**src/rtl/data_mem_pkg.sv**
```systemverilog
// rtl/data_mem_pkg.sv - shared states and constants for the data-memory controller
package data_mem_pkg;

    typedef enum logic [2:0] {
        ST_IDLE,
        ST_RD_WAIT,
        ST_RD_CAP,
        ST_RMW_WAIT,
        ST_RMW_MERGE,
        ST_WR,
        ST_DONE
    } state_e;

    // Big-endian lane offsets: offset 0 is the most significant byte.
    localparam logic [1:0] LANE_0 = 2'd0;
    localparam logic [1:0] LANE_1 = 2'd1;
    localparam logic [1:0] LANE_2 = 2'd2;
    localparam logic [1:0] LANE_3 = 2'd3;

    localparam logic ACC_WORD = 1'b0;
    localparam logic ACC_BYTE = 1'b1;

    localparam logic MODE_EXTRACT = 1'b0;
    localparam logic MODE_MERGE   = 1'b1;

endpackage

```
**src/rtl/byte_lane_merge.sv**
```systemverilog
// rtl/byte_lane_merge.sv - big-endian byte-lane extract (load) or replace (store merge)
module byte_lane_merge
    import data_mem_pkg::*;
(
    input  logic [31:0] word_i,
    input  logic [1:0]  offset_i,
    input  logic [7:0]  byte_i,
    input  logic        mode_i,
    output logic [31:0] result_o
);

    logic [7:0]  lane;
    logic [31:0] merged;

    always_comb begin
        lane   = word_i[7:0];
        merged = word_i;
        case (offset_i)
            LANE_0: begin lane = word_i[31:24]; merged[31:24] = byte_i; end
            LANE_1: begin lane = word_i[23:16]; merged[23:16] = byte_i; end
            LANE_2: begin lane = word_i[15:8];  merged[15:8]  = byte_i; end
            LANE_3: begin lane = word_i[7:0];   merged[7:0]   = byte_i; end
            default: ;
        endcase
        result_o = (mode_i == MODE_MERGE) ? merged : {24'd0, lane};
    end

endmodule

```
**src/rtl/data_mem_ctrl.sv**
```systemverilog
// rtl/data_mem_ctrl.sv - CPU load/store to sync RAM controller with byte RMW; ALIGN_CHECK_EN adds misaligned-word faults
module data_mem_ctrl
    import data_mem_pkg::*;
#(
    parameter int ADDR_W = 10
) (
    input  logic              clk,
    input  logic              rst,
    input  logic              cpu_req,
    input  logic              cpu_wren,
    input  logic              cpu_byte,
    input  logic [31:0]       cpu_addr,
    input  logic [31:0]       cpu_wdata,
    output logic [31:0]       cpu_rdata,
    output logic              cpu_ready,
    output logic              cpu_fault,
    output logic [ADDR_W-1:0] ram_addr,
    output logic [31:0]       ram_wdata,
    output logic              ram_wren,
    input  logic [31:0]       ram_rdata
);

    state_e            state_q, state_d;
    logic [ADDR_W-1:0] addr_q, addr_d;
    logic [31:0]       wdata_q, wdata_d;
    logic              wren_q, wren_d;
    logic [31:0]       rdata_q, rdata_d;
    logic              ready_q, ready_d;
    logic              fault_q, fault_d;
    logic [1:0]        off_q, off_d;
    logic [7:0]        sbyte_q, sbyte_d;
    logic              acc_q, acc_d;

    logic              misalign;
    logic [31:0]       lane_result;

`ifdef ALIGN_CHECK_EN
    assign misalign  = (cpu_byte == ACC_WORD) && (cpu_addr[1:0] != 2'b00);
    assign cpu_fault = fault_q;
`else
    assign misalign  = 1'b0;
    assign cpu_fault = 1'b0;
    logic unused_fault;
    assign unused_fault = fault_q;
`endif

    // Upper address bits are intentionally dropped, so addresses alias.
    logic unused_addr_bits;
    assign unused_addr_bits = ^cpu_addr[31:ADDR_W+2];

    // One lane unit serves both the load extract and the RMW merge.
    byte_lane_merge u_lane (
        .word_i   (ram_rdata),
        .offset_i (off_q),
        .byte_i   (sbyte_q),
        .mode_i   ((state_q == ST_RMW_MERGE) ? MODE_MERGE : MODE_EXTRACT),
        .result_o (lane_result)
    );

    always_comb begin
        state_d = state_q;
        addr_d  = addr_q;
        wdata_d = wdata_q;
        wren_d  = 1'b0;
        rdata_d = rdata_q;
        ready_d = 1'b0;
        fault_d = 1'b0;
        off_d   = off_q;
        sbyte_d = sbyte_q;
        acc_d   = acc_q;

        case (state_q)
            ST_IDLE: begin
                if (cpu_req) begin
                    if (misalign) begin
                        ready_d = 1'b1;
                        fault_d = 1'b1;
                        rdata_d = 32'd0;
                        state_d = ST_DONE;
                    end else begin
                        addr_d  = cpu_addr[ADDR_W+1:2];
                        off_d   = cpu_addr[1:0];
                        sbyte_d = cpu_wdata[7:0];
                        acc_d   = cpu_byte;
                        if (!cpu_wren) begin
                            state_d = ST_RD_WAIT;
                        end else if (cpu_byte == ACC_WORD) begin
                            wdata_d = cpu_wdata;
                            wren_d  = 1'b1;
                            state_d = ST_WR;
                        end else begin
                            state_d = ST_RMW_WAIT;
                        end
                    end
                end
            end
            ST_RD_WAIT:  state_d = ST_RD_CAP;
            ST_RD_CAP: begin
                rdata_d = (acc_q == ACC_BYTE) ? lane_result : ram_rdata;
                ready_d = 1'b1;
                state_d = ST_DONE;
            end
            ST_RMW_WAIT: state_d = ST_RMW_MERGE;
            ST_RMW_MERGE: begin
                wdata_d = lane_result;
                wren_d  = 1'b1;
                state_d = ST_WR;
            end
            ST_WR: begin
                ready_d = 1'b1;
                state_d = ST_DONE;
            end
            ST_DONE:     state_d = ST_IDLE;
            default:     state_d = ST_IDLE;
        endcase
    end

    always_ff @(posedge clk or posedge rst) begin
        if (rst) begin
            state_q <= ST_IDLE;
            addr_q  <= '0;
            wdata_q <= '0;
            wren_q  <= 1'b0;
            rdata_q <= '0;
            ready_q <= 1'b0;
            fault_q <= 1'b0;
            off_q   <= '0;
            sbyte_q <= '0;
            acc_q   <= ACC_WORD;
        end else begin
            state_q <= state_d;
            addr_q  <= addr_d;
            wdata_q <= wdata_d;
            wren_q  <= wren_d;
            rdata_q <= rdata_d;
            ready_q <= ready_d;
            fault_q <= fault_d;
            off_q   <= off_d;
            sbyte_q <= sbyte_d;
            acc_q   <= acc_d;
        end
    end

    assign cpu_rdata = rdata_q;
    assign cpu_ready = ready_q;
    assign ram_addr  = addr_q;
    assign ram_wdata = wdata_q;
    assign ram_wren  = wren_q;

endmodule

```
**config.mk**
```make
export PLATFORM = ihp-sg13g2
export DESIGN_NAME = data_mem_ctrl
export DESIGN_NICKNAME = d
export VERILOG_FILES = /design/src/rtl/data_mem_pkg.sv /design/src/rtl/byte_lane_merge.sv /design/src/rtl/data_mem_ctrl.sv
export SDC_FILE = /design/constraint.sdc
export NUM_CORES = 1
export LEC_CHECK = 0
export BUFFER_PORTS_ARGS = -buffer_cell sg13g2_buf_2
export CAP_MARGIN = 25
export CORE_UTILIZATION = 40
export CTS_CLUSTER_DIAMETER = 100
export CTS_CLUSTER_SIZE = 7
export DETAILED_ROUTE_END_ITERATION = 8
export PLACE_DENSITY = 0.7
export REMOVE_ABC_BUFFERS = 1
export SYNTH_ARGS = -nofsm -noshare
export SYNTH_HDL_FRONTEND = slang
export SYNTH_SLANG_ARGS = --single-unit
export TNS_END_PERCENT = 10
```
**constraint.sdc**
```tcl
create_clock -name clk -period 2.9 [get_ports clk]
set_clock_uncertainty 0.05 [all_clocks]
set_input_delay 0.29 -clock clk [delete_from_list [all_inputs] [get_ports clk]]
set_output_delay 0.29 -clock clk [all_outputs]
set_load 0.02 [all_outputs]
```
==> results of run 1 <==
## registers in the layout, indices dropped and copies added, names as in the netlist
| signal | cells |
|---|---|
| ram_wren | 1 |
| ram_addr | 10 |
| sbyte_q | 8 |
| state_q | 3 |
| ram_wdata | 32 |
| cpu_rdata | 32 |
| off_q | 2 |
| acc_q | 1 |
| cpu_ready | 1 |
## cells by family (layout without fill, tap and decap cells)
group,after synthesis,in the layout,synth area share [%]
AO/OA/AOI/OAI,126,126,15.2
flip-flops,90,90,54.9
AND/OR/NAND/NOR,80,80,8.05
buffers and inverters,79,271,8.18
multiplexers,60,60,13.6
other,1,1,0.0904
## layout make-up
type | instances | area [sq um]
Timing Repair Buffer | 205 | 1770
Tie cell | 1 | 7.26
Multi-Input combinational cell | 266 | 2960
Inverter | 43 | 234
Fill cell | 1115 | 9580
Clock inverter | 6 | 32.7
Clock buffer | 17 | 749
Sequential cell | 90 | 4410
## critical path: stages, from the launching register on
cell and delay, ps:
dfrbpq_1 290, buf_1 210, nand2_1 340, nand2_1 360, a21oi_1 140, a22oi_1 90
## Yosys cell counts
cell and n:
and2_1 3, nor4_2 1, nor2_1 5, a21o_1 1, buf_8 6, buf_1 10, nand2_1 51, nand3b_1 1
and3_1 1, nand2b_1 11, mux2_1 59, buf_4 5, o21ai_1 69, a22oi_1 40, nor2b_1 3, buf_2 15
nand4_1 1, dfrbpq_1 90, tielo 1, nor3_1 1, a21oi_1 16, nand3_1 2, inv_1 43, mux2_2 1
## final timing paths
check                                                 end  cells after the start  slack (ps)
worst max-delay path             cpu_rdata[6]$_DFFE_PP0P_                      5        1270
worst min-delay path            cpu_rdata[17]$_DFFE_PP0P_                      3         130
worst max register to register   cpu_rdata[6]$_DFFE_PP0P_                      5        1270
worst min register to register  cpu_rdata[22]$_DFFE_PP0P_                      2         230
max in group asynchronous       ram_wdata[31]$_DFFE_PP0P_                      5        1720
min in group asynchronous         ram_addr[6]$_DFFE_PP0P_                      2         280
## routing by layer
layer	vias to the layer above	GRT usage [%]
Metal3	72	13.9
Metal1	1949	-
Metal2	1761	20.8
Metal5	-	0
Metal4	0	0.262
## power breakdown
group | internal (mW) | switching, mW | total, mW
clock | 0.831 | 0.387 | 1.22
combinational | 0.825 | 1.13 | 1.95
sequential | 2.50 | 0.239 | 2.73
total | 4.15 | 1.75 | 5.91
==> summary.txt, run 1 <==
Outcome
  • Status: finished, violations left
  • Failing checks: fanout limit

Route
  • Remaining antenna violation count: 0
  • Via count: 3782
  • Remaining routing DRC violations: 0
  • Drt first-iter violations: 154
  • Post-DR vias/cell: 6.02
  • WL per Instance: 31.4 microns
  • Max Used Layer: Metal4
  • Drt pass-1 iters: 4
  • Metal2 WL: 10.4 mm
  • WL final: 19.7 mm
  • Metal4 WL post-DR: 347 microns
  • Metal3 routed WL: 8.92 mm

Yosys
  • Post-synth top area share: 54.9%
  • Post-Synthesis Cell Area: 0.00803 sq mm
  • Cell count after synthesis: 436
  • #FFs+latches synth: 90
  • Area leader, netlist: dfrbpq_1
  • Synth warn: 1
  • Area contributors post-synth: dfrbpq_1 55%, mux2_1 13%, o21ai_1 7.8%, a22oi_1 5.4%, nand2_1 4.6%
  • Register area share after synthesis: 54.9%
  • Synth cell types: 24
  • Syn_area_per_cell: 18.4 sq um

Power
  • VDD IR-drop max: 8.91 mV
  • Power per cell area: 581 mW/mm^2
  • Leakage: 670 nW
  • Overall power: 5.91 mW

STA
  • Hold Fails Final Rpt: 0
  • Pins over their fanout limit: 1
  • Slew @ Worst Pin: 769 ps
  • Worst hold margin: 127 ps
  • Max-slew violations: 0
  • Fin crit share: 56.1%
  • Final setup fails: 0
  • Peak Freq: 614 MHz
  • Final WS setup: 1270 ps
  • Final min period: 1630 ps
  • Slew headroom: 69.3%
  • RSZ-0062 raised after global routing: no
  • Setup TNS: 0 ps

Clocking
  • CTS Sinks: 90
  • Postcts setup bufs: 0
  • Clk Latency, worst-skew pair: 300 ps
  • Number of H-tree levels: 4
  • # resized after CTS: 0
  • CTS tree: done
  • Clock Path Buffers: 2
  • CTS Hold Bufs: 0
  • Clk pin slew, worst setup/hold paths: 30 ps
  • Clock buffer count from CTS: 17
  • Clock Tree Root: buf_8

Critical path
  • Crit path arrival time: 1740 ps
  • Crit path max fanout: 8
  • WP data required: 3010 ps
  • CP Class: reg2reg
  • Critical Path End Type: flip-flop
  • Startpoint types: flip-flop
  • RR Startpoint: off_q[0]$_DFFE_PP0P_
  • Crit path from: off_q[0]$_DFFE_PP0P_

Floorplanning
  • Core footprint: 0.0197 sq mm
  • Rows: 37
  • Die Width: 177 microns
  • Initial core utilization: 40.7%
  • Die area: 0.0312 sq mm
  • Ports: 178
  • Tapcells: 0
  • Die Y: 177 microns

Final layout
  • Antenna Cells: 0
  • Most common cell after layout, fill and taps aside: buf_2
  • Post-route cell area: 0.0102 sq mm
  • Most frequent cells in the layout: 157 x buf_2, 90 x dfrbpq_1, 69 x o21ai_1, 59 x mux2_1, 51 x nand2_1
  • Final Non-Filler Cells: 628
  • Share of layout cells above drive strength 1: 28.0%
  • Final Util: 51.5%
  • Area Growth Syn to Fin: 26.6%
  • Nets: 725

Global route
  • Global-route wire length before repair: 29.3 mm
  • Largest net degree at the start of global routing: 17
  • Initial antenna violation count: 0
  • Vias in the first global route: 4005
  • GR Util All Layers: 8.55%
  • Remaining Overflow, GRT: 0

Worst hold path
  • Hold Crit Start: ram_rdata[17]
  • Hold Crit Class: in2reg

Placement
  • Routability Congestion: 0.572
  • Setup slack after placement: 1250 ps
  • Dpl cells: 605
  • Dpl hpwl: 15.5 mm
  • Post-DP Area: 0.00938 sq mm
  • Port buffer count: 156

Flow run
  • Max Cap Viol: 0
Note: power is estimated with default switching activity, not from simulation.
==> run 2, diff against run 1 <==
--- a/config.mk
+++ b/config.mk
@@ -11,7 +11,7 @@
 export CTS_CLUSTER_DIAMETER = 100
 export CTS_CLUSTER_SIZE = 7
 export DETAILED_ROUTE_END_ITERATION = 8
-export PLACE_DENSITY = 0.7
+export PLACE_DENSITY = 0.72
 export REMOVE_ABC_BUFFERS = 1
 export SYNTH_ARGS = -nofsm -noshare
 export SYNTH_HDL_FRONTEND = slang
==> constraint.sdc (replaced) <==
create_clock -name clk -period 1.4 [get_ports clk]
set_clock_uncertainty 0.05 [all_clocks]
set_input_delay 0.14 -clock clk [delete_from_list [all_inputs] [get_ports clk]]
set_output_delay 0.14 -clock clk [all_outputs]
set_load 0.02 [all_outputs]
==> run 2 against run 1 <==
Effect of this change: the run still ends with fanout limit unresolved; worst hold slack got worse by 110 ps; register-to-register slack worse by 1100 ps; final area is 12% higher; via count is 9.4% higher; combinational power is 120% higher; critical path type is now in2reg.
==> summary.txt, run 2 (same netlist as run 1, synthesis figures left out) <==
Power
  • Internal: 8.80 mW (+110%)
  • Seq pwr share: 45.4% (-0.9 points)
  • P_sw: 3.67 mW (+110%)
  • Overall power: 12.5 mW (+110%)
  • VDD IR-drop max: 19.2 mV (+120%)
  • Power per cell area: 1090 mW/mm^2 (+88%)
  • Leakage: 623 nW (-7.1%)
  • Switching Fraction: 29.4% (-0.26 points)
  • Logic gate share of total power: 34.4% (+1.3 points)
  • Clock power share: 20.2% (-0.4 points)

Critical path
  • Crit path max fanout: 8 (unchanged)
  • Most common cell type on the critical path: buf_2
  • Crit path arrival time: 1420 ps (-320 ps)
  • R2R depth: 5 (unchanged)
  • Reg2Reg Setup Slack: 150 ps (-1120 ps)
  • RR Startpoint: state_q[0]$_DFFE_PP0P_
  • CP bufs+invs: 4 (+3)
  • CP max-delay cell: dlygate4sd3_1
  • Critical Path End: ram_wdata[5]$_DFFE_PP0P_
  • R2r endpoint: ram_addr[4]$_DFFE_PP0P_
  • CP Class: in2reg
  • Critical Path End Type: flip-flop
  • Worst-path cell chain: dlygate4sd3_1 > buf_2 > nand3b_1 > nand2_1 > and2_1 > buf_2 > buf_8 > o21ai_1
  • WP data required: 1520 ps (-1490 ps)
  • Slowest stage delay, CP: 340 ps (-20 ps)
  • Crit path from: cpu_req
  • Startpoint types: input pin
  • Number of cells on the critical path: 8 (+3)
  • Crit-path leading delay family: buffers and inverters

Flow run
  • Max Cap Viol: 0 (unchanged)

Floorplanning
  • Die area: 0.0312 sq mm (unchanged)
  • Rows: 37 (unchanged)
  • Die Y: 177 microns (unchanged)
  • Initial core utilization: 40.7% (unchanged)
  • Tapcells: 0 (unchanged)
  • Die Width: 177 microns (unchanged)
  • Ports: 178 (unchanged)
  • Core footprint: 0.0197 sq mm (unchanged)

Final layout
  • Nets: 807 (+11%)
  • Final Non-Filler Cells: 710 (+13%)
  • Share of layout cells above drive strength 1: 27.9% (-0.14 points)
  • Final Util: 57.9% (+6.4 points)
  • Post-route cell area: 0.0114 sq mm (+12%)
  • Most frequent cells in the layout: 173 x buf_2, 90 x dfrbpq_1, 69 x o21ai_1, 61 x dlygate4sd3_1, 59 x mux2_1
  • Area Growth Syn to Fin: 42.3%
  • Antenna Cells: 0 (unchanged)
  • Most common cell after layout, fill and taps aside: buf_2

Clocking
  • Clock buffer count from CTS: 17 (unchanged)
  • CTS Sinks: 90 (unchanged)
  • Postcts setup bufs: 0 (unchanged)
  • Clock Tree Root: buf_8
  • CTS Hold Bufs: 61 (+61)
  • Clock Path Buffers: 2 (unchanged)
  • CTS tree: done
  • # resized after CTS: 0 (unchanged)
  • Number of H-tree levels: 4 (unchanged)
  • Clk pin slew, worst setup/hold paths: 30 ps (about the same)
  • Clk Latency, worst-skew pair: 290 ps (about the same)

STA
  • Peak Freq: 767 MHz
  • Fin crit share: 93.1%
  • Setup TNS: 0 ps (unchanged)
  • Slew @ Worst Pin: 433 ps (-335 ps)
  • Hold Fails Final Rpt: 0 (unchanged)
  • Worst hold margin: 16.3 ps (-111 ps)
  • Max-slew violations: 0 (unchanged)
  • Final setup fails: 0 (unchanged)
  • Final min period: 1300 ps
  • Final WS setup: 96.9 ps (-1180 ps)
  • Slew headroom: 82.7% (+13 points)
  • RSZ-0062 raised after global routing: no
  • Pins over their fanout limit: 1 (unchanged)

Worst hold path
  • Hold Crit Class: in2reg

Route
  • WL final: 20.6 mm (+4.7%)
  • Remaining routing DRC violations: 0 (unchanged)
  • Remaining antenna violation count: 0 (unchanged)
  • Drt pass-1 iters: 4 (unchanged)
  • Drt first-iter violations: 207 (+34%)
  • Post-DR vias/cell: 5.83 (-3.2%)
  • Via count: 4137 (+9.4%)
  • WL per Instance: 29.1 microns (-7.4%)

Placement
  • Port buffer count: 156 (unchanged)
  • Dpl hpwl: 15.5 mm (-0.24%)
  • Setup slack after placement: 178 ps (-1070 ps)
  • Post-DP Area: 0.00965 sq mm (+2.9%)
  • Dpl cells: 626 (+3.5%)
  • Routability Congestion: 0.544 (-4.8%)

Outcome
  • Status: finished, violations left
  • Failing checks: fanout limit

Global route
  • Remaining Overflow, GRT: 0 (unchanged)
  • Largest net degree at the start of global routing: 17 (unchanged)
  • Vias in the first global route: 4412 (+10%)
  • Initial antenna violation count: 0 (unchanged)
  • GR Util All Layers: 8.86% (+0.31 points)
  • Global-route wire length before repair: 31.0 mm (+5.6%)
[run 2: changes by cell type in the layout (fill, tap and decap cells not counted)]
cell	change
buf_1	-1
buf_2	+16
buf_4	+1
buf_8	+5
dlygate4sd3_1	+61
[run 2: metal layers]
metal   GRT usage [%]  wire length (microns)  vias up  part of all wire [%]
Metal2           22.0                  11100     1942                    54
Metal4              0                    373        0                   1.8
Metal5              0                      0        -                     0
Metal1              -                      -     2111                     -
Metal3           14.3                   9160       84                    44
[run 2: layout make-up]
type | instances | area [sq um]
inverter | 43 | 234
multi-input combinational | 266 | 2960
clock buffer | 17 | 749
timing repair buffer | 287 | 3040
sequential | 90 | 4410
tie | 1 | 7.26
clock inverter | 6 | 32.7
fill | 1004 | 8310
[run 2: worst min path at each step]
| stage | start | endpoint | slack, ps | cells past startpoint |
|---|---|---|---|---|
| final | ram_rdata[6] | cpu_rdata[6]$_DFFE_PP0P_ | 20 | 3 |
| after global routing | cpu_wdata[6] | sbyte_q[6]$_DFFE_PP0P_ | 0.9 | 2 |
| after CTS | cpu_wdata[26] | ram_wdata[26]$_DFFE_PP0P_ | 0.2 | 3 |
| after detailed placement | cpu_rdata[30]$_DFFE_PP0P_ | cpu_rdata[30]$_DFFE_PP0P_ | 230 | 2 |
| after global placement | cpu_rdata[18]$_DFFE_PP0P_ | cpu_rdata[18]$_DFFE_PP0P_ | 220 | 2 |
| after floorplan | ram_rdata[10] | cpu_rdata[10]$_DFFE_PP0P_ | 200 | 2 |
[run 2: power by group through the flow]
stage	Sequential (mW)	Combinational (mW)	Clock [mW]
floorplan	6.19	1.85	0
global placement	5.64	4.10	0
detailed placement	5.69	4.16	0
CTS	5.66	4.29	2.55
global route	5.77	4.67	2.65
finish	5.67	4.29	2.52
[run 2: tightest hold or removal path: cells and delay by family]
family	cells	cell delay (ps)
buffers and inverters	1	70
AO/OA/AOI/OAI	2	120
